The PDK used here is ASAP7 with modified .lib files: the timing, capacitance and power values were changed, while the .lef, .gds and wire RC files are unchanged. All results below are for the modified .lib, and differ from what the original PDK gives.

===== config.mk =====
export PLATFORM = asap7
export DESIGN_NAME = alu_arbiter
export DESIGN_NICKNAME = d
export VERILOG_FILES = /design/src/rtl/alu_arbiter.sv
export SDC_FILE = /design/constraint.sdc
export NUM_CORES = 1
export LEC_CHECK = 0
export BUFFER_PORTS_ARGS = -buffer_cell BUFx3_ASAP7_75t_R
export CAP_MARGIN = 20
export CELL_PAD_IN_SITES_DETAIL_PLACEMENT = 0
export CELL_PAD_IN_SITES_GLOBAL_PLACEMENT = 2
export CORE_ASPECT_RATIO = 0.9
export CORE_MARGIN = 1
export CORE_UTILIZATION = 26
export CORNER = TC
export DETAILED_ROUTE_END_ITERATION = 10
export PLACE_DENSITY = 0.78
export SLEW_MARGIN = 25
export SYNTH_ARGS = -nofsm -noshare
export SYNTH_HDL_FRONTEND = slang
export SYNTH_SLANG_ARGS = --single-unit
export TC_NLDM_LIB_FILES = /design/modified/asap7sc7p5t_AO_RVT_TT_nldm_211120.lib /design/modified/asap7sc7p5t_INVBUF_RVT_TT_nldm_220122.lib /design/modified/asap7sc7p5t_OA_RVT_TT_nldm_211120.lib /design/modified/asap7sc7p5t_SIMPLE_RVT_TT_nldm_211120.lib /design/modified/asap7sc7p5t_SEQ_RVT_TT_nldm_220123.lib
export TNS_END_PERCENT = 100

===== constraint.sdc =====
# times in ps, capacitances in fF
create_clock -name clk -period 320 [get_ports clk]
set_input_delay 16 -clock clk [delete_from_list [all_inputs] [get_ports clk]]
set_output_delay 16 -clock clk [all_outputs]
set_load 1 [all_outputs]

===== src/rtl/alu_arbiter.sv =====
// Round-robin arbiter sharing one combinational ALU between two requesters.
// Ports: req{0,1} valid/ready/a/b/op in, rsp{0,1} valid/ready/data out, alu_* mux, busy_cnt.
module alu_arbiter #(
  parameter int W = 32
) (
  input  logic         clk,
  input  logic         rst_n,
  input  logic         req0_valid,
  output logic         req0_ready,
  input  logic [W-1:0] req0_a,
  input  logic [W-1:0] req0_b,
  input  logic [3:0]   req0_op,
  input  logic         req1_valid,
  output logic         req1_ready,
  input  logic [W-1:0] req1_a,
  input  logic [W-1:0] req1_b,
  input  logic [3:0]   req1_op,
  output logic         rsp0_valid,
  input  logic         rsp0_ready,
  output logic [W-1:0] rsp0_data,
  output logic         rsp1_valid,
  input  logic         rsp1_ready,
  output logic [W-1:0] rsp1_data,
  output logic [W-1:0] alu_a,
  output logic [W-1:0] alu_b,
  output logic [3:0]   alu_op,
  input  logic [W-1:0] alu_out,
  output logic [15:0]  busy_cnt
);

  logic         prio_q, prio_d;
  logic         v0_q, v0_d;
  logic         v1_q, v1_d;
  logic [W-1:0] d0_q, d0_d;
  logic [W-1:0] d1_q, d1_d;
  logic [15:0]  busy_q, busy_d;

  logic elig0, elig1;
  logic gnt0, gnt1;
  logic sel1;

  // A port may issue when its response slot is empty or drains now.
  assign elig0 = req0_valid & (~v0_q | rsp0_ready);
  assign elig1 = req1_valid & (~v1_q | rsp1_ready);

  // Grants are suppressed while reset is held so ready stays low.
  assign gnt0 = rst_n & elig0 & (~elig1 | ~prio_q);
  assign gnt1 = rst_n & elig1 & (~elig0 | prio_q);

  // Idle cycles park the mux on the port holding priority.
  assign sel1 = gnt1 | (~gnt0 & prio_q);

  assign req0_ready = gnt0;
  assign req1_ready = gnt1;

  assign alu_a  = sel1 ? req1_a  : req0_a;
  assign alu_b  = sel1 ? req1_b  : req0_b;
  assign alu_op = sel1 ? req1_op : req0_op;

  always_comb begin
    prio_d = prio_q;
    v0_d   = v0_q;
    v1_d   = v1_q;
    d0_d   = d0_q;
    d1_d   = d1_q;
    busy_d = busy_q;

    unique case (1'b1)
      gnt0:    prio_d = 1'b1;
      gnt1:    prio_d = 1'b0;
      default: prio_d = prio_q;
    endcase

    if (gnt0) begin
      v0_d = 1'b1;
      d0_d = alu_out;
    end else if (rsp0_ready) begin
      v0_d = 1'b0;
    end

    if (gnt1) begin
      v1_d = 1'b1;
      d1_d = alu_out;
    end else if (rsp1_ready) begin
      v1_d = 1'b0;
    end

    if (elig0 && elig1 && busy_q != 16'hFFFF)
      busy_d = busy_q + 16'd1;
  end

  always_ff @(posedge clk or negedge rst_n) begin
    if (!rst_n) begin
      prio_q <= 1'b0;
      v0_q   <= 1'b0;
      v1_q   <= 1'b0;
      d0_q   <= '0;
      d1_q   <= '0;
      busy_q <= '0;
    end else begin
      prio_q <= prio_d;
      v0_q   <= v0_d;
      v1_q   <= v1_d;
      d0_q   <= d0_d;
      d1_q   <= d1_d;
      busy_q <= busy_d;
    end
  end

  assign rsp0_valid = v0_q;
  assign rsp1_valid = v1_q;
  assign rsp0_data  = d0_q;
  assign rsp1_data  = d1_q;
  assign busy_cnt   = busy_q;

endmodule

===== asap7_excerpts/config.mk =====
# Some lines of asap7/config.mk
# A value set with ?= is a default, which the design's own settings replace.
export DONT_USE_CELLS          = *x1p*_ASAP7* *xp*_ASAP7*
export DONT_USE_CELLS          += SDF* ICG*
export IO_PLACER_H             ?= M4
export IO_PLACER_V             ?= M5
export PLACE_DENSITY ?= 0.60
export MIN_ROUTING_LAYER       ?= M2
export MIN_CLK_ROUTING_LAYER   ?= M4
export MAX_ROUTING_LAYER       ?= M7

===== asap7_excerpts/tech.lef =====
# Some lines of asap7/lef/asap7_tech_1x_201209.lef
LAYER M2
  TYPE ROUTING ;
  DIRECTION HORIZONTAL ;
  WIDTH 0.018 ;
  PITCH 0.045 0.036 ;
END M2
LAYER M3
  TYPE ROUTING ;
  DIRECTION VERTICAL ;
  PITCH 0.036 ;
  WIDTH 0.018 ;
END M3
LAYER M4
  TYPE ROUTING ;
  DIRECTION HORIZONTAL ;
  PITCH 0.048 ;
  WIDTH 0.024 ;
END M4
LAYER M5
  TYPE ROUTING ;
  DIRECTION VERTICAL ;
  PITCH 0.048 ;
  WIDTH 0.024 ;
END M5
LAYER M6
  TYPE ROUTING ;
  DIRECTION HORIZONTAL ;
  PITCH 0.064 ;
  WIDTH 0.032 ;
END M6
LAYER M7
  TYPE ROUTING ;
  DIRECTION VERTICAL ;
  PITCH 0.064 ;
  WIDTH 0.032 ;
  TYPE ROUTING ;
  DIRECTION VERTICAL ;
END M7
# Some lines of asap7/lef/asap7sc7p5t_28_R_1x_220121a.lef
SITE asap7sc7p5t
  CLASS CORE ;
  SIZE 0.054 BY 0.270 ;
END asap7sc7p5t

===== asap7_excerpts/setRC.tcl =====
# Some lines of asap7/setRC.tcl
# kohm/um and fF/um, for estimates until the routed wires are extracted.
set_layer_rc -layer M2 -resistance 4.62311E-02 -capacitance 1.84542E-01
set_layer_rc -layer M3 -resistance 3.63251E-02 -capacitance 1.53955E-01
set_layer_rc -layer M4 -resistance 2.03083E-02 -capacitance 1.89434E-01
set_layer_rc -layer M5 -resistance 1.93005E-02 -capacitance 1.71593E-01
set_layer_rc -layer M6 -resistance 1.18619E-02 -capacitance 1.76146E-01
set_layer_rc -layer M7 -resistance 1.25311E-02 -capacitance 1.47030E-01
set_wire_rc -signal -resistance 3.23151E-02 -capacitance 1.73323E-01
set_wire_rc -clock -resistance 5.13971E-02 -capacitance 1.44549E-01

===== asap7_excerpts/modified/cells.lib =====
/* modified .lib (not the original values) */
/* An excerpt, not the whole library; the values are the modified ones that the flow read. Cells:
   for some kinds of gate, the type with the most instances after synthesis of run 1. It also covers
   part of the worst setup path after synthesis of run 1. Some of that path's arcs have their delay
   table, with only the index points near the path's slews and loads. Of an arc's conditions, only
   those that set its delay on the path are kept. Further tables are examples, with their first few
   index points only. All files have the units and conditions of the first. Other cells, attributes
   and tables are omitted. */
/* /design/modified/asap7sc7p5t_AO_RVT_TT_nldm_211120.lib (modified) */
library (asap7sc7p5t_AO_RVT_TT_nldm_211120) {
  delay_model : table_lookup;
  capacitive_load_unit (1,ff);
  leakage_power_unit : "1pW";
  time_unit : "1ps";
  voltage_unit : "1V";
  nom_voltage : 0.7;
  lu_table_template (delay_template_7x7_x1) {
    variable_1 : input_net_transition;
    variable_2 : total_output_net_capacitance;
  }
  power_lut_template (power_template_7x7_x1) {
    variable_1 : input_transition_time;
    variable_2 : total_output_net_capacitance;
  }
  cell (AO21x1_ASAP7_75t_R) {
    area : 0.08748;
    leakage_power () {
      value : 95.8531;
    }
    pin (Y) {
      direction : output;
      function : "(A1 * A2) + (B)";
      timing () {
        related_pin : "A1";
        timing_sense : positive_unate;
        timing_type : combinational;
        cell_rise (delay_template_7x7_x1) {
          index_1 ("5, 10, 20");
          index_2 ("0.72, 1.44");
          values ( \
            "13.6311, 16.3065", \
            "14.5368, 17.211", \
            "16.2006, 18.8775" \
          );
        }
      }
      internal_power () {
        related_pin : "B";
        when : "(!A1 * !A2)";
        rise_power (power_template_7x7_x1) {
          index_1 ("5, 10");
          index_2 ("0.72, 1.44, 2.88");
          values ( \
            "0.159694, 0.166099, 0.171343", \
            "0.153121, 0.159164, 0.164601" \
          );
        }
      }
    }
    pin (A1) {
      direction : input;
      capacitance : 0.639429;
      rise_capacitance : 0.639429;
      fall_capacitance : 0.629601;
    }
    pin (A2) {
      direction : input;
      capacitance : 0.655523;
      rise_capacitance : 0.655523;
      fall_capacitance : 0.655051;
    }
    pin (B) {
      direction : input;
      capacitance : 0.656348;
      rise_capacitance : 0.649186;
      fall_capacitance : 0.656348;
    }
  }
}
/* /design/modified/asap7sc7p5t_INVBUF_RVT_TT_nldm_220122.lib (modified) */
library (asap7sc7p5t_INVBUF_RVT_TT_nldm_211120) {
  lu_table_template (delay_template_7x7_x1) {
    variable_1 : input_net_transition;
    variable_2 : total_output_net_capacitance;
  }
  cell (BUFx2_ASAP7_75t_R) {
    area : 0.0729;
    leakage_power () {
      value : 189.632;
    }
    pin (Y) {
      direction : output;
      function : "A";
      timing () {
        related_pin : "A";
        timing_sense : positive_unate;
        timing_type : combinational;
        cell_rise (delay_template_7x7_x1) {
          index_1 ("5, 10");
          index_2 ("1.44, 2.88");
          values ( \
            "19.71, 23.5689", \
            "21.7789, 25.5568" \
          );
        }
      }
    }
    pin (A) {
      direction : input;
      capacitance : 0.68922;
      rise_capacitance : 0.68922;
      fall_capacitance : 0.689157;
    }
  }
  cell (INVx1_ASAP7_75t_R) {
    area : 0.04374;
    leakage_power () {
      value : 42.4618;
    }
    pin (Y) {
      direction : output;
      function : "!A";
      timing () {
        related_pin : "A";
        timing_sense : negative_unate;
        timing_type : combinational;
        cell_rise (delay_template_7x7_x1) {
          index_1 ("5, 10, 20");
          index_2 ("0.72, 1.44, 2.88");
          values ( \
            "8.01229, 11.4158, 18.0676", \
            "10.0913, 13.4744, 20.083", \
            "13.4481, 17.7116, 24.5509" \
          );
        }
      }
    }
    pin (A) {
      direction : input;
      capacitance : 0.539337;
      rise_capacitance : 0.539337;
      fall_capacitance : 0.539093;
    }
  }
}
/* /design/modified/asap7sc7p5t_OA_RVT_TT_nldm_211120.lib (modified) */
library (asap7sc7p5t_OA_RVT_TT_nldm_211120) {
  lu_table_template (delay_template_7x7_x1) {
    variable_1 : input_net_transition;
    variable_2 : total_output_net_capacitance;
  }
  power_lut_template (power_template_7x7_x1) {
    variable_1 : input_transition_time;
    variable_2 : total_output_net_capacitance;
  }
  cell (OA21x2_ASAP7_75t_R) {
    area : 0.10206;
    leakage_power () {
      value : 176.044;
    }
    pin (Y) {
      direction : output;
      function : "(A1 * B) + (A2 * B)";
      timing () {
        related_pin : "A1";
        timing_sense : positive_unate;
        timing_type : combinational;
        cell_rise (delay_template_7x7_x1) {
          index_1 ("5, 10");
          index_2 ("1.44, 2.88, 5.76");
          values ( \
            "14.5141, 17.0518, 21.4563", \
            "15.5606, 18.0966, 22.4957" \
          );
        }
      }
      internal_power () {
        related_pin : "B";
        when : "(!A1 * A2)";
        rise_power (power_template_7x7_x1) {
          index_1 ("5, 10, 20");
          index_2 ("1.44, 2.88, 5.76");
          values ( \
            "0.23342, 0.244699, 0.256144", \
            "0.228443, 0.239383, 0.25112", \
            "0.22282, 0.227884, 0.240632" \
          );
        }
      }
    }
    pin (A1) {
      direction : input;
      capacitance : 0.460388;
      rise_capacitance : 0.45413;
      fall_capacitance : 0.460388;
    }
    pin (A2) {
      direction : input;
      capacitance : 0.48546;
      rise_capacitance : 0.484657;
      fall_capacitance : 0.48546;
    }
    pin (B) {
      direction : input;
      capacitance : 0.475303;
      rise_capacitance : 0.475303;
      fall_capacitance : 0.469042;
    }
  }
}
/* /design/modified/asap7sc7p5t_SIMPLE_RVT_TT_nldm_211120.lib (modified) */
library (asap7sc7p5t_SIMPLE_RVT_TT_nldm_211120) {
  lu_table_template (delay_template_7x7_x1) {
    variable_1 : input_net_transition;
    variable_2 : total_output_net_capacitance;
  }
  cell (AND2x2_ASAP7_75t_R) {
    area : 0.08748;
    leakage_power () {
      value : 170.756;
    }
    pin (Y) {
      direction : output;
      function : "(A * B)";
      timing () {
        related_pin : "A";
        timing_sense : positive_unate;
        timing_type : combinational;
        cell_rise (delay_template_7x7_x1) {
          index_1 ("5, 10, 20");
          index_2 ("1.44, 2.88");
          values ( \
            "13.7351, 16.2679", \
            "14.5913, 17.1164", \
            "16.2231, 18.7438" \
          );
        }
      }
    }
    pin (A) {
      direction : input;
      capacitance : 0.604158;
      rise_capacitance : 0.604158;
      fall_capacitance : 0.587629;
    }
    pin (B) {
      direction : input;
      capacitance : 0.657902;
      rise_capacitance : 0.657531;
      fall_capacitance : 0.657902;
    }
  }
  cell (NAND2x1_ASAP7_75t_R) {
    area : 0.08748;
    leakage_power () {
      value : 92.1479;
    }
    pin (Y) {
      direction : output;
      function : "(!A) + (!B)";
      timing () {
        related_pin : "A";
        timing_sense : negative_unate;
        timing_type : combinational;
        cell_rise (delay_template_7x7_x1) {
          index_1 ("5, 10");
          index_2 ("0.72, 1.44, 2.88");
          values ( \
            "10.1696, 13.0745, 18.7403", \
            "11.8506, 14.8509, 20.4979" \
          );
        }
      }
    }
    pin (A) {
      direction : input;
      capacitance : 1.26743;
      rise_capacitance : 1.26743;
      fall_capacitance : 1.22108;
    }
    pin (B) {
      direction : input;
      capacitance : 1.26762;
      rise_capacitance : 1.26572;
      fall_capacitance : 1.26762;
    }
  }
  cell (NOR2x1_ASAP7_75t_R) {
    area : 0.08748;
    leakage_power () {
      value : 105.04;
    }
    pin (Y) {
      direction : output;
      function : "(!A * !B)";
      timing () {
        related_pin : "A";
        timing_sense : negative_unate;
        timing_type : combinational;
        cell_rise (delay_template_7x7_x1) {
          index_1 ("5, 10");
          index_2 ("0.72, 1.44, 2.88");
          values ( \
            "7.50189, 9.76969, 14.2373", \
            "8.71725, 11.003, 15.4938" \
          );
        }
      }
    }
    pin (A) {
      direction : input;
      capacitance : 1.19162;
      rise_capacitance : 1.14685;
      fall_capacitance : 1.19162;
    }
    pin (B) {
      direction : input;
      capacitance : 1.21044;
      rise_capacitance : 1.21044;
      fall_capacitance : 1.2075;
    }
  }
  cell (OR4x1_ASAP7_75t_R) {
    area : 0.10206;
    pin (Y) {
      direction : output;
      function : "(A) + (B) + (C) + (D)";
      timing () {
        related_pin : "C";
        timing_sense : positive_unate;
        timing_type : combinational;
        cell_fall (delay_template_7x7_x1) {
          index_1 ("10, 20, 40, 80");
          index_2 ("0.72, 1.44");
          values ( \
            "30.3581, 33.6961", \
            "32.0158, 35.3663", \
            "35.1796, 38.5193", \
            "40.1019, 43.5907" \
          );
        }
      }
    }
    pin (A) {
      direction : input;
      capacitance : 0.71541;
      rise_capacitance : 0.71541;
      fall_capacitance : 0.710998;
    }
    pin (B) {
      direction : input;
      capacitance : 0.662226;
      rise_capacitance : 0.649289;
      fall_capacitance : 0.662226;
    }
    pin (C) {
      direction : input;
      capacitance : 0.657332;
      rise_capacitance : 0.644435;
      fall_capacitance : 0.657332;
    }
    pin (D) {
      direction : input;
      capacitance : 0.680678;
      rise_capacitance : 0.66575;
      fall_capacitance : 0.680678;
    }
  }
  cell (OR5x1_ASAP7_75t_R) {
    area : 0.11664;
    leakage_power () {
      value : 66.8352;
    }
    pin (Y) {
      direction : output;
      function : "(A) + (B) + (C) + (D) + (E)";
      timing () {
        related_pin : "B";
        timing_sense : positive_unate;
        timing_type : combinational;
        cell_fall (delay_template_7x7_x1) {
          index_1 ("20, 40, 80");
          index_2 ("1.44, 2.88");
          values ( \
            "39.3723, 45.3156", \
            "42.9194, 48.8576", \
            "49.4167, 55.5795" \
          );
        }
      }
    }
    pin (A) {
      direction : input;
      capacitance : 0.619993;
      rise_capacitance : 0.619993;
      fall_capacitance : 0.618356;
    }
    pin (B) {
      direction : input;
      capacitance : 0.5636;
      rise_capacitance : 0.549787;
      fall_capacitance : 0.5636;
    }
    pin (C) {
      direction : input;
      capacitance : 0.561607;
      rise_capacitance : 0.547398;
      fall_capacitance : 0.561607;
    }
    pin (D) {
      direction : input;
      capacitance : 0.562363;
      rise_capacitance : 0.548449;
      fall_capacitance : 0.562363;
    }
    pin (E) {
      direction : input;
      capacitance : 0.607133;
      rise_capacitance : 0.592211;
      fall_capacitance : 0.607133;
    }
  }
  cell (OR5x2_ASAP7_75t_R) {
    area : 0.13122;
    pin (Y) {
      direction : output;
      function : "(A) + (B) + (C) + (D) + (E)";
      timing () {
        related_pin : "D";
        timing_sense : positive_unate;
        timing_type : combinational;
        cell_fall (delay_template_7x7_x1) {
          index_1 ("20, 40");
          index_2 ("2.88, 5.76, 11.52");
          values ( \
            "51.9571, 58.5924, 69.2243", \
            "54.8227, 61.509, 72.1267" \
          );
        }
      }
    }
    pin (A) {
      direction : input;
      capacitance : 0.620526;
      rise_capacitance : 0.620526;
      fall_capacitance : 0.617953;
    }
    pin (B) {
      direction : input;
      capacitance : 0.563374;
      rise_capacitance : 0.549469;
      fall_capacitance : 0.563374;
    }
    pin (C) {
      direction : input;
      capacitance : 0.561161;
      rise_capacitance : 0.547012;
      fall_capacitance : 0.561161;
    }
    pin (D) {
      direction : input;
      capacitance : 0.562982;
      rise_capacitance : 0.547871;
      fall_capacitance : 0.562982;
    }
    pin (E) {
      direction : input;
      capacitance : 0.607432;
      rise_capacitance : 0.591244;
      fall_capacitance : 0.607432;
    }
  }
  cell (TIEHIx1_ASAP7_75t_R) {
    area : 0.04374;
    leakage_power () {
      value : 0.832991;
    }
    pin (H) {
      direction : output;
      function : "1";
    }
  }
  cell (XNOR2x1_ASAP7_75t_R) {
    area : 0.17496;
    leakage_power () {
      value : 320.64;
    }
    pin (Y) {
      direction : output;
      function : "(A * B) + (!A * !B)";
      timing () {
        related_pin : "B";
        timing_sense : negative_unate;
        timing_type : combinational;
        when : "!A";
        cell_rise (delay_template_7x7_x1) {
          index_1 ("5, 10, 20");
          index_2 ("0.72, 1.44");
          values ( \
            "9.92172, 12.7765", \
            "11.2727, 14.1397", \
            "13.6937, 16.7567" \
          );
        }
      }
    }
    pin (A) {
      direction : input;
      capacitance : 1.42839;
      rise_capacitance : 1.39718;
      fall_capacitance : 1.42839;
    }
    pin (B) {
      direction : input;
      capacitance : 1.42537;
      rise_capacitance : 1.41511;
      fall_capacitance : 1.42537;
    }
  }
}
/* /design/modified/asap7sc7p5t_SEQ_RVT_TT_nldm_220123.lib (modified) */
library (asap7sc7p5t_SEQ_RVT_TT_nldm_220123) {
  lu_table_template (delay_template_7x7) {
    variable_1 : input_net_transition;
    variable_2 : total_output_net_capacitance;
  }
  power_lut_template (passive_power_template_7x1) {
    variable_1 : input_transition_time;
  }
  cell (DFFASRHQNx1_ASAP7_75t_R) {
    area : 0.37908;
    leakage_power () {
      value : 302.983;
    }
    pin (QN) {
      direction : output;
      function : "IQN";
      timing () {
        related_pin : "CLK";
        timing_sense : non_unate;
        timing_type : rising_edge;
        cell_fall (delay_template_7x7) {
          index_1 ("5, 10");
          index_2 ("2.88, 5.76");
          values ( \
            "80.6593, 96.7744", \
            "82.7345, 98.8494" \
          );
        }
      }
    }
    pin (CLK) {
      direction : input;
      capacitance : 0.587882;
      rise_capacitance : 0.587882;
      fall_capacitance : 0.585592;
      internal_power () {
        when : "(!D * !RESETN * !SETN * !QN)";
        rise_power (passive_power_template_7x1) {
          index_1 ("5, 10, 20");
          values ( \
            "0.419212, 0.41465, 0.406988" \
          );
        }
      }
    }
    pin (D) {
      direction : input;
      capacitance : 0.713332;
      rise_capacitance : 0.713332;
      fall_capacitance : 0.709619;
    }
    pin (RESETN) {
      direction : input;
      capacitance : 0.939533;
      rise_capacitance : 0.939533;
      fall_capacitance : 0.936401;
    }
    pin (SETN) {
      direction : input;
      capacitance : 1.3709;
      rise_capacitance : 1.36809;
      fall_capacitance : 1.3709;
    }
    ff (IQN,IQNN) {
      clear : "!SETN";
      clocked_on : "CLK";
      next_state : "!D";
      preset : "!RESETN";
    }
  }
}

The following results are with the modified .lib, not the original.
Word level (Yosys, flattened, before mapping):

Cells that the tools add are included.

* add/subtract/negate cells: 1
* equality and inequality tests: 1
* muxes and demuxes: 8
* bitwise operators: 18
* reductions and logical operators: 5

Operators by type and width (count)
* two-way mux 32 bit: 2
* adder 16 x 1 -> 16 bit, second input constant: 1
* != test 16 bit, second input constant: 1
* AND 1 bit: 7
* inverter 1 bit: 6
* nonzero test 2 bit: 3
* bitwise OR 1 bit: 5
* two-way mux 1 bit: 4
* two-way mux 4 bit: 1
* logical AND 1 bit: 2
* case mux 1 bit (2 select lines): 1

* register bits after elaboration: 83
* input port bits: 174
* output and inout port bits: 152
* logic and storage cells: 39

Logic depth before layout (Yosys ltp):

Gate-level depths: netlist of run 1.

* word-level depth: 10
* depth in mapped cells: 7
* mapped depth without buffers: 4

Worst setup path after synthesis of run 1:

OpenSTA, ideal clock, no wires.

* path kind: reg-to-reg
* start point: register busy_q[5], in the netlist busy_cnt[5]
* end point: register busy_q[13], in the netlist busy_cnt[13]
* library setup time: 33.8 ps
* arrival time: 247.9 ps
* required time: 286.2 ps
* slack: 38.3 ps
* cell stages (with the launch flop): 5
* buffers on the path: 0
* period minus slack after synthesis: 281.7 ps
* cells stage by stage: DFFASRHQNx1 > OR5x1 > OR5x2 > OR4x1 > XNOR2x1

* word-level cells in the longest chain between the ends: 2
* elaborated cells between the ends (all ways): 3
* those cells by class: add/sub (1); eq/ne (1); reduce/logical (1)

RTL lines
* start: declaration: RTL line 36 `logic [15:0] busy_q, busy_d;`
* start signal: assignment: RTL line 106 `busy_q <= busy_d;`
* branches (longest 2 deep; another with adder 16 x 1 -> 16 bit)

Several ways; the timed one is not identified.
A chain may end at the register's enable or synchronous reset.

Worst setup path after layout of run 1:

* start point: register v0_q, in the netlist rsp0_valid
* end point: output port alu_op[3]

* word-level cells in the longest chain between the ends: 9
* elaborated cells between the ends (all ways): 12
* those cells by class: mux (1); bitwise (11)

RTL lines
* start: declaration: RTL line 32 `logic v0_q, v0_d;`
* start signal: assignment: RTL line 102 `v0_q <= v0_d;`
* inverter 1 bit (*): RTL line 43 `assign elig0 = req0_valid & (~v0_q | rsp0_ready);`
* bitwise OR 1 bit (*): RTL line 43
* AND 1 bit (*): RTL line 43
* AND 1 bit (2 in series): RTL line 47 `assign gnt0 = rst_n & elig0 & (~elig1 | ~prio_q);`
* inverter 1 bit: RTL line 51 `assign sel1 = gnt1 | (~gnt0 & prio_q);`
* AND 1 bit: RTL line 51
* bitwise OR 1 bit (*): RTL line 51
* two-way mux 4 bit (*): RTL line 58 `assign alu_op = sel1 ? req1_op : req0_op;`
* end: declaration: RTL line 26 `output logic [3:0] alu_op,`

Every way passes the cells marked *; elsewhere a longest branch is shown, timed or not.

The excerpt's cells in the synthesized netlist of run 1:

Cells by type
* AO21x1: count 134, total area 11.722 um2
* INVx1: count 85, total area 3.718 um2
* DFFASRHQNx1: count 83, total area 31.464 um2
* OA21x2: count 73, total area 7.450 um2
* AND2x2: count 68, total area 5.949 um2
* BUFx2: count 26, total area 1.895 um2
* XNOR2x1: count 10, total area 1.750 um2
* NOR2x1: count 5, total area 0.437 um2
* OR5x1: count 3, total area 0.350 um2
* NAND2x1: count 2, total area 0.175 um2
* OR5x2: count 1, total area 0.131 um2
* OR4x1: count 1, total area 0.102 um2
* TIEHIx1: count 1, total area 0.044 um2
* types not in the excerpt (15): count 40, total area 4.534 um2
* all cells: count 532, total area 69.722 um2

Worst setup path after synthesis of run 1, arc by arc:

OpenSTA, ideal clock, no wires.

* path kind: reg-to-reg
* clock arrival at the launching flip-flop: 0.0 ps

Arcs
* DFFASRHQNx1: arc CLK -> QN, edge in and out rise -> fall, input slew 0.0 ps, fanout 5, output load 5.26 fF, arc delay 91.9 ps, arrival at the output 91.9 ps
* OR5x1: arc B -> Y, edge in and out fall -> fall, input slew 63.9 ps, fanout 3, output load 2.42 fF, arc delay 50.9 ps, arrival at the output 142.8 ps
* OR5x2: arc D -> Y, edge in and out fall -> fall, input slew 23.8 ps, fanout 6, output load 4.46 fF, arc delay 56.2 ps, arrival at the output 199.0 ps
* OR4x1: arc C -> Y, edge in and out fall -> fall, input slew 25.7 ps, fanout 1, output load 1.43 fF, arc delay 36.2 ps, arrival at the output 235.2 ps
* XNOR2x1: arc B -> Y, edge in and out fall -> rise, input slew 16.3 ps, fanout 1, output load 0.71 fF, arc delay 12.8 ps, arrival at the output 247.9 ps

* arrival time: 247.9 ps
* required time: 286.2 ps
* slack: 38.3 ps

The following results are with the modified .lib, not the original.
==> impl_metrics.ini, run 1 <==
[synthesis]
synth_area_leaders = DFFASRHQNx1 45%, AO21x1 17%, OA21x2 11%
synth_area_leader_cell = DFFASRHQNx1
synth_top_area_share_pct = 45.1
synthCells = 532
netlist_area_um2 = 69.7
synth_warnings = 1
synth_cell_types = 28
syn_avg_cell_area_um2 = 0.131
yosys_most_used_dff = DFFASRHQNx1
yosysSeqAreaShare_pct = 45.1
async_reset_ff_share_pct = 100
ys_ff_latch = 83

[detailed_routing]
wl_m4_um = 351
wl_m3_um = 1080
viasPerCell = 5.90
drt_drc_violations_left = 0
vias = 7255
routed_wl_um = 2450
m2_length_um = 887
dr.pass1.iters = 3
avgRoutedWirePerCell_um = 2.00
ant_nets = 0
first_iter_violations = 158

[hold_path]
hold_path_depth = 5
hold_end = rsp0_data[16]$_DFFE_PN0P_
hp-start = alu_out[16]
hold_path.class = in -> reg

[clocking]
cts_tree = built
cts_sinks = 83
cts-root-buf = BUFx4
clock_latency_ps = 84
cts_buffers = 9
cts.htree.levels = 3
clockBufferDepth = 2
clk_pin_slew_worst_paths_ps = 38

[cells_and_area]
layout_common_cells = 343 x BUFx3, 161 x BUFx2, 134 x AO21x1, 84 x INVx1
stdcell_count = 1229
syn_to_final_growth_pct = 72.7
drive_gt1_share_pct = 61.4
fin_nets = 1284
diodes = 0
final_common_cell = BUFx3

[worst_setup_path]
arrival_ps = 348
r2r_start = rsp1_valid$_DFFE_PN0P_
required_ps = 304
r2r_setup_slack_ps = 20
start_kind = flip-flop
crit_fanout = 59
r2r-end = rsp1_data[28]$_DFFE_PN0P_
crit_path_end_kind = output pin
crit_type = reg -> out
rr_worst_depth = 8

[placement]
place_congestion = 0.585
dp_cells = 1035
dp_slack_ps = 32.3
port_buffers = 325
hpwl_um = 1750

[power_and_ir_drop]
seqPwrFrac_pct = 32.9
clkPwrFrac_pct = 14.1
swShare_pct = 29.2
p_int_mw = 1.30
powerDensity_mw_per_mm2 = 15300
peakVddDrop_mv = 4.34
pwr-share-comb_pct = 53.0
p_leak_nw = 120
power_switching_mw = 0.538

[timing]
worst_pin_slew_ps = 264
slew_headroom_pct = 17.4
finalCritPeriodShare_pct = 114
drv_slew = 0
fin_ws_ps = -43.7
period_minus_slack_ps = 364
rsz0062_at_grt = true
fmax_mhz = 2750
clock_skew_ps = 7.26
tns_ps = -2535
setup_viol = 68
final_hold_viol_count = 0

[status]
violations = negative setup slack
outcome = finished, violations left

[flow_run]
max-cap-violations = 0

[global_route]
grt_pass1_wl_um = 3570
grt_pass1_vias = 6852
grt_usage_pct = 8.40
grt_util_m4_pct = 4.36
busiest_layer = M2
m3_usage_pct = 15.7
grt.m2_usage_pct = 18.5
grt_max_degree = 79
grt_remaining_overflow = 0

[die]
die_h_um = 17.5
initial_utilization_pct = 26.3
core-area_um2 = 265
num_rows = 57
die_x_um = 19.3
pin_count = 326
die_area_um2 = 338
==> sequential cells by signal (all words and copies together) (netlist names) <==
| name | cells |
|---|---|
| rsp0_valid | 1 |
| prio_q | 1 |
| rsp1_valid | 1 |
| rsp0_data | 32 |
| busy_cnt | 16 |
| rsp1_data | 32 |
==> metal layers <==
| layer | share of wire [%] | vias to the layer above |
|---|---|---|
| M4 | 14 | 171 |
| M3 | 44 | 549 |
| M1 | - | 2801 |
| M6 | 0 | 0 |
| M5 | 5.2 | 2 |
| M7 | 0 | - |
| M2 | 36 | 3732 |
==> timing repair <==
action                                  in CTS  in global routing
cloned                                       5                  3
setup buffers                               10                  0
endpoints found under the setup margin      70                 69
hold buffers                               151                 10
resized for setup                           16                  6
hold endpoints to repair                   166                 10
pin swaps                                    4                  2
==> power by group through the flow <==
stage               Combinational [mW]  Sequential (mW)  Clock (mW)
floorplan                        0.498            0.631           0
global placement                 0.873            0.622           0
detailed placement               0.871            0.623           0
CTS                              0.971            0.607       0.261
global route                      1.01            0.611       0.272
finish                           0.977            0.607       0.259
==> how the worst max path moves through the flow <==
stage / start / depth (start not counted) / end
after floorplan: busy_cnt[5]$_DFFE_PN0P_ / 4 / busy_cnt[13]$_DFFE_PN0P_
after global placement: rsp0_valid$_DFFE_PN0P_ / 6 / alu_b[25]
after detailed placement: rsp0_valid$_DFFE_PN0P_ / 6 / alu_b[24]
after CTS: rsp0_valid$_DFFE_PN0P_ / 6 / alu_op[3]
after global routing: rsp0_valid$_DFFE_PN0P_ / 6 / alu_op[3]
final: rsp0_valid$_DFFE_PN0P_ / 6 / alu_op[3]
==> cells in the mapped netlist, types with 2 or more instances <==
| cell | count |
|---|---|
| AND2x2 | 68 |
| AND3x1 | 5 |
| AND4x1 | 2 |
| AND5x1 | 4 |
| AO21x1 | 134 |
| AOI21x1 | 3 |
| BUFx2 | 26 |
| BUFx3 | 4 |
| BUFx6f | 4 |
| DFFASRHQNx1 | 83 |
| INVx1 | 85 |
| NAND2x1 | 2 |
| NOR2x1 | 5 |
| NOR3x1 | 2 |
| OA211x2 | 2 |
| OA21x2 | 73 |
| OAI21x1 | 8 |
| OR5x1 | 3 |
| XNOR2x1 | 10 |
==> kinds of logic after synthesis <==
group	synth area share, %
buf+inv	9.56
compound gates	29.7
other cells	0.0627
xor+xnor	2.51
simple gates	13.1
flops	45.1
==> per-stage QoR <==
| stage | util (%) | instance area, µm² | hold WS [ps] | power [mW] |
|---|---|---|---|---|
| after CTS | 45.1 | 120 | 0.00122 | 1.84 |
| after global routing | 45.4 | 120 | 0.297 | 1.90 |
| final | 45.4 | 120 | 3.99 | 1.84 |
| after global placement | 39.3 | 104 | 14.7 | 1.50 |
| after floorplan | - | 73.3 | -9.40 | 1.13 |
| after detailed placement | 39.3 | 104 | 14.7 | 1.49 |
==> critical path, cell delays in order (launching register included) <==
cell and delay, ps:
DFFASRHQNx1 92, OA211x2 31, OA21x2 28, BUFx12f 35, OA21x2 25, AO21x1 18, BUFx3 21
==> layout make-up <==
class | count | area, µm²
fill | 1415 | 145
timing repair buffer | 519 | 44.1
clock buffer | 11 | 1.41
tie | 83 | 3.63
sequential | 83 | 31.5
multi-input combinational | 329 | 31.7
inverter | 85 | 3.75
clock inverter | 5 | 1.02
tap | 114 | 3.32
(Power assumes the default switching activity.)
==> inputs of run 2 (changes only) <==
Settings changed: ABC_AREA from default to 1, CORE_UTILIZATION 26 to 27.
The following results are with the modified .lib, not the original.
==> impl_metrics.ini, run 2 <==
[status]
outcome = finished, violations left
violations = negative setup slack

[worst_setup_path]
crit_type = reg -> out
arrival_ps = 360
crit_end = alu_b[9]
start_kind = flip-flop
path_common_cell = OAI21x1
crit_slowest_cell = DFFASRHQNx1
cp_cell_sequence = BUFx3 -> OAI21x1 -> NOR2x2 -> NOR2x1 -> BUFx10 -> OAI21x1 -> OAI21x1 -> BUFx3
r2r_start = prio_q$_DFFE_PN0P_
crit_path_end_kind = output pin
r2r-end = rsp0_data[29]$_DFFE_PN0P_
required_ps = 304
rr_worst_depth = 6
path_depth = 8
cp_top_family = buffers and inverters
critical_path.max_stage_delay_ps = 95
crit_fanout = 27
r2r_setup_slack_ps = 17
worst-path-buf-inv = 3
crit_start = prio_q$_DFFE_PN0P_

[power_and_ir_drop]
clkPwrFrac_pct = 14.5
pwr-share-comb_pct = 50.3
powerDensity_mw_per_mm2 = 13900
swShare_pct = 32.0
power_switching_mw = 0.566
p_leak_nw = 126
peakVddDrop_mv = 3.75
power_mw = 1.77
p_int_mw = 1.20
seqPwrFrac_pct = 35.2

[clocking]
cts_buffers = 9
cts_tree = built
cts_sinks = 83
clk_pin_slew_worst_paths_ps = 39
clockBufferDepth = 2
cts.htree.levels = 3
cts-root-buf = BUFx4
clock_latency_ps = 84

[detailed_routing]
avgRoutedWirePerCell_um = 2.02
routed_wl_um = 2640
first_iter_violations = 112
ant_nets = 0
drt_drc_violations_left = 0
vias = 7590
viasPerCell = 5.82
dr.pass1.iters = 3

[synthesis]
netlist_top_cells_count = 163 x OAI21x1, 156 x INVx1, 83 x DFFASRHQNx1, 67 x AO21x1, 45 x NOR2x1
yosys_most_used_dff = DFFASRHQNx1
synth_top_area_share_pct = 40.4
netlist_area_um2 = 78.0
synth_area_leader_cell = DFFASRHQNx1
yosysSeqAreaShare_pct = 40.4
ys_ff_latch = 83
synth_cell_types = 24
synthCells = 630
async_reset_ff_share_pct = 100
yosysMostFrequentCell = OAI21x1
synth_area_leaders = DFFASRHQNx1 40%, OAI21x1 24%, INVx1 8.8%
synth_warnings = 1
syn_avg_cell_area_um2 = 0.124

[die]
core-area_um2 = 285
num_rows = 59
pin_count = 326
die_x_um = 19.9
die_h_um = 18.1
die_area_um2 = 361
initial_utilization_pct = 27.4

[timing]
drv_slew = 0
setup_viol = 70
final_hold_viol_count = 0
clock_skew_ps = 8.51
fmax_mhz = 2660
finalCritPeriodShare_pct = 118
slew_headroom_pct = 30.7
worst_pin_slew_ps = 222
tns_ps = -3528
period_minus_slack_ps = 376
rsz0062_at_grt = true
fin_ws_ps = -56.2

[global_route]
grt_max_degree = 75
m3_usage_pct = 15.2
grt_remaining_overflow = 0
grt_pass1_vias = 7180
busiest_layer = M2
grt_pass1_wl_um = 3800
grt.m2_usage_pct = 18.8
grt_util_m4_pct = 4.74
grt_usage_pct = 8.41

[placement]
dp_slack_ps = 43.5
port_buffers = 325
hpwl_um = 1930
place_congestion = 0.596

[cells_and_area]
drive_gt1_share_pct = 48.3
final_common_cell = BUFx3
fill_cells = 1544
diodes = 0
layout_common_cells = 334 x BUFx3, 163 x OAI21x1, 155 x INVx1, 146 x BUFx2
syn_to_final_growth_pct = 63.7
postLayoutCoreUtil_pct = 44.8
fin_nets = 1356

[flow_run]
max-cap-violations = 0

[hold_path]
hold_path_depth = 6
hold_path.class = in -> reg
-- run 2: worst reg2reg max path: stages, from the launching register on --
cell	delay (ps)
DFFASRHQNx1	95
BUFx3	34
OAI21x1	13
NOR2x2	14
INVx2	16
BUFx3	62
AO21x1	47
-- run 2: kinds of logic (layout without fill, tap and decap cells) --
family,Yosys count,count (layout),share of synthesized area (%)
buf+inv,195,670,12.9
simple gates,104,104,11.8
other cells,1,83,0.0561
flops,83,83,40.4
xor+xnor,9,9,1.85
compound gates,238,238,33.0
-- run 2: area by class of cell --
type	instances	area [µm²]	share of cell area [%]
flip-flops and latches	83	31.5	24.7
clock buffers	10	1.24	0.971
repair buffers	495	43.1	33.8
multi-input cells	351	36.4	28.5
tie cells	83	3.63	2.85
well taps	118	3.44	2.70
inverters	159	7.01	5.50
clock inverters	6	1.34	1.05
-- run 2: what timing repair did --
action,in CTS,in global routing
pin swaps,0,4
endpoints found under the hold margin,99,0
hold buffers,146,0
endpoints found under the setup margin,70,91
setup buffers,2,5
gates resized for setup,6,18
gates cloned,0,4
-- run 2: worst min path at each step --
stage	start	to	slack [ps]
after floorplan	rst_n	busy_cnt[0]$_DFFE_PN0P_	-9
after CTS	rsp0_ready	rsp0_valid$_DFFE_PN0P_	2
after global placement	rst_n	busy_cnt[10]$_DFFE_PN0P_	21
after global routing	rsp0_ready	rsp0_valid$_DFFE_PN0P_	0.6
final	rsp0_ready	rsp0_valid$_DFFE_PN0P_	6
after detailed placement	rst_n	busy_cnt[10]$_DFFE_PN0P_	20
-- run 2: through the flow --
stage / hold slack [ps] / cell area, µm² / std cells
finish: 6.07 / 128 / 1305
global route: 0.624 / 128 / 1305
CTS: 2.18 / 126 / 1296
detailed placement: 20.4 / 112 / 1132
global placement: 20.6 / 112 / 1132
floorplan: -9.40 / 81.5 / 712
-- run 2: routing by layer --
| layer | up-vias | wire length, µm |
|---|---|---|
| M4 | 140 | 450 |
| M7 | - | 0 |
| M6 | 0 | 0 |
| M5 | 0 | 141 |
| M1 | 2971 | - |
| M2 | 3909 | 947 |
| M3 | 570 | 1100 |
-- run 2: power groups by stage --
stage	combinational (mW)	sequential, mW	clock [mW]
after floorplan	0.451	0.632	0
after global placement	0.807	0.637	0
after detailed placement	0.804	0.638	0
after CTS	0.880	0.622	0.263
after global routing	0.934	0.627	0.271
final	0.891	0.623	0.258
==> inputs of run 3 (changes only) <==
--- a/config.mk
+++ b/config.mk
@@ -12,3 +12,3 @@
 export CELL_PAD_IN_SITES_GLOBAL_PLACEMENT = 2
-export CORE_ASPECT_RATIO = 0.9
+export CORE_ASPECT_RATIO = 1.25
 export CORE_MARGIN = 1
==> constraint.sdc (replaced) <==
# times in ps, capacitances in fF
create_clock -name clk -period 320 [get_ports clk]
set_input_delay 32 -clock clk [delete_from_list [all_inputs] [get_ports clk]]
set_output_delay 32 -clock clk [all_outputs]
set_load 1 [all_outputs]
The following results are with the modified .lib, not the original.
==> impl_metrics.ini, run 3 (synthesis results as in run 2) <==
[status]
outcome = finished, violations left
violations = negative setup slack

[cells_and_area]
syn_to_final_growth_pct = 64.1
drive_gt1_share_pct = 48.1
seq_area_um2 = 31.5
final_common_cell = BUFx3
multiInputGateArea_um2 = 37.2
layout_common_cells = 344 x BUFx3, 163 x OAI21x1, 157 x INVx1, 106 x BUFx2
diodes = 0
fin_nets = 1336
stdcell_count = 1307
fill_cells = 1597

[die]
die_h_um = 21.0
core-area_um2 = 286
initial_utilization_pct = 27.3
die_area_um2 = 361
num_rows = 70
pin_count = 326
die_x_um = 17.2

[detailed_routing]
drt_drc_violations_left = 0
viasPerCell = 5.75
ant_nets = 0
dr.pass1.iters = 4
routed_wl_um = 2690
first_iter_violations = 96
vias = 7514
avgRoutedWirePerCell_um = 2.06

[worst_setup_path]
crit_path_end_kind = output pin
start_kind = flip-flop
rr_worst_depth = 9
arrival_ps = 334
crit_end = alu_a[10]
crit_start = rsp1_valid$_DFFE_PN0P_
r2r_setup_slack_ps = -6
r2r-end = rsp1_data[12]$_DFFE_PN0P_
r2r_start = rsp1_valid$_DFFE_PN0P_
crit_type = reg -> out
crit_fanout = 16
required_ps = 288

[clocking]
cts_buffers = 9
cts_tree = built
clockBufferDepth = 2
cts.htree.levels = 3
clk_pin_slew_worst_paths_ps = 33
cts_sinks = 83
clock_latency_ps = 83
cts-root-buf = BUFx4

[power_and_ir_drop]
peakVddDrop_mv = 3.64
powerDensity_mw_per_mm2 = 14000
power_mw = 1.79
p_leak_nw = 128

[timing]
final_hold_viol_count = 0
finalCritPeriodShare_pct = 114
rsz0062_at_grt = true
slew_headroom_pct = 56.9
tns_ps = -2940
setup_viol = 83
worst_pin_slew_ps = 138
fmax_mhz = 2740
fin_ws_ps = -45.6
period_minus_slack_ps = 366
drv_slew = 0
clock_skew_ps = 6.72

[hold_path]
hp-start = req1_valid
hold_path.class = in -> reg

[global_route]
grt_pass1_wl_um = 4020
grt_pass1_vias = 7107
grt_max_degree = 37
grt_usage_pct = 8.96
grt_remaining_overflow = 0

[placement]
dp_cells = 1163
dp_slack_ps = 28.7
hpwl_um = 2090
place_congestion = 0.559
port_buffers = 325

[flow_run]
max-cap-violations = 0
run 3: cell types whose count changed in the layout (fill, tap and decap cells not counted), sizes merged:
cell | before | now
BUF | 505 | 486
AO21 | 68 | 70
CKINVDC | 3 | 1
INV | 162 | 161
run 3: area by class of cell:
cell class	count	area share (%)
well taps	140	3.19
multi-input cells	353	29.1
inverters	159	5.49
repair buffers	473	33.1
flip-flops and latches	83	24.6
tie cells	83	2.84
clock inverters	3	0.319
clock buffers	13	1.42
run 3: timing repair:
item	in CTS	in global routing
gates resized for setup	32	21
hold buffers	104	2
hold endpoints to repair	140	2
endpoints found under the setup margin	70	92
pin swaps	3	3
setup buffers	11	0
cloned	9	3
run 3: stage by stage:
stage	cell area, µm²	hold WS (ps)	utilization, %
3_3_place_gp	113	30.0	39.7
3_5_place_dp	113	29.4	39.7
4_1_cts	127	0.0381	44.3
6_report	128	8.82	44.8
5_1_grt	128	3.97	44.8
2_1_floorplan	81.5	6.60	-
run 3: report_power, final:
group          switching [mW]  total, mW  internal [mW]
registers              0.0562      0.627          0.571
logic                   0.366      0.899          0.533
clock network           0.129      0.263          0.134
total                   0.552       1.79           1.24
run 3: worst min path at each step:
stage,endpoint,cells past startpoint
after global routing,rsp0_data[2]$_DFFE_PN0P_,5
after global placement,rsp0_data[29]$_DFFE_PN0P_,1
final,busy_cnt[12]$_DFFE_PN0P_,7
after floorplan,busy_cnt[0]$_DFFE_PN0P_,0
after CTS,rsp1_data[30]$_DFFE_PN0P_,4
after detailed placement,rsp0_data[29]$_DFFE_PN0P_,1
run 3: layer usage:
layer	global-route usage [%]	vias up	routed length, µm
M1	-	2935	-
M5	2.87	0	116
M6	0	0	0
M7	0	-	0
M3	17.5	491	1250
M2	19.1	3971	973
M4	4.51	117	350
run 3: critical path: stages, from the launching register on:
cell         delay, ps
DFFASRHQNx1         84
OAI21x1             18
INVx1               11
OA211x2             33
BUFx12f             30
BUFx12f             27
OAI21x1             12
OAI21x1              9
BUFx3               21
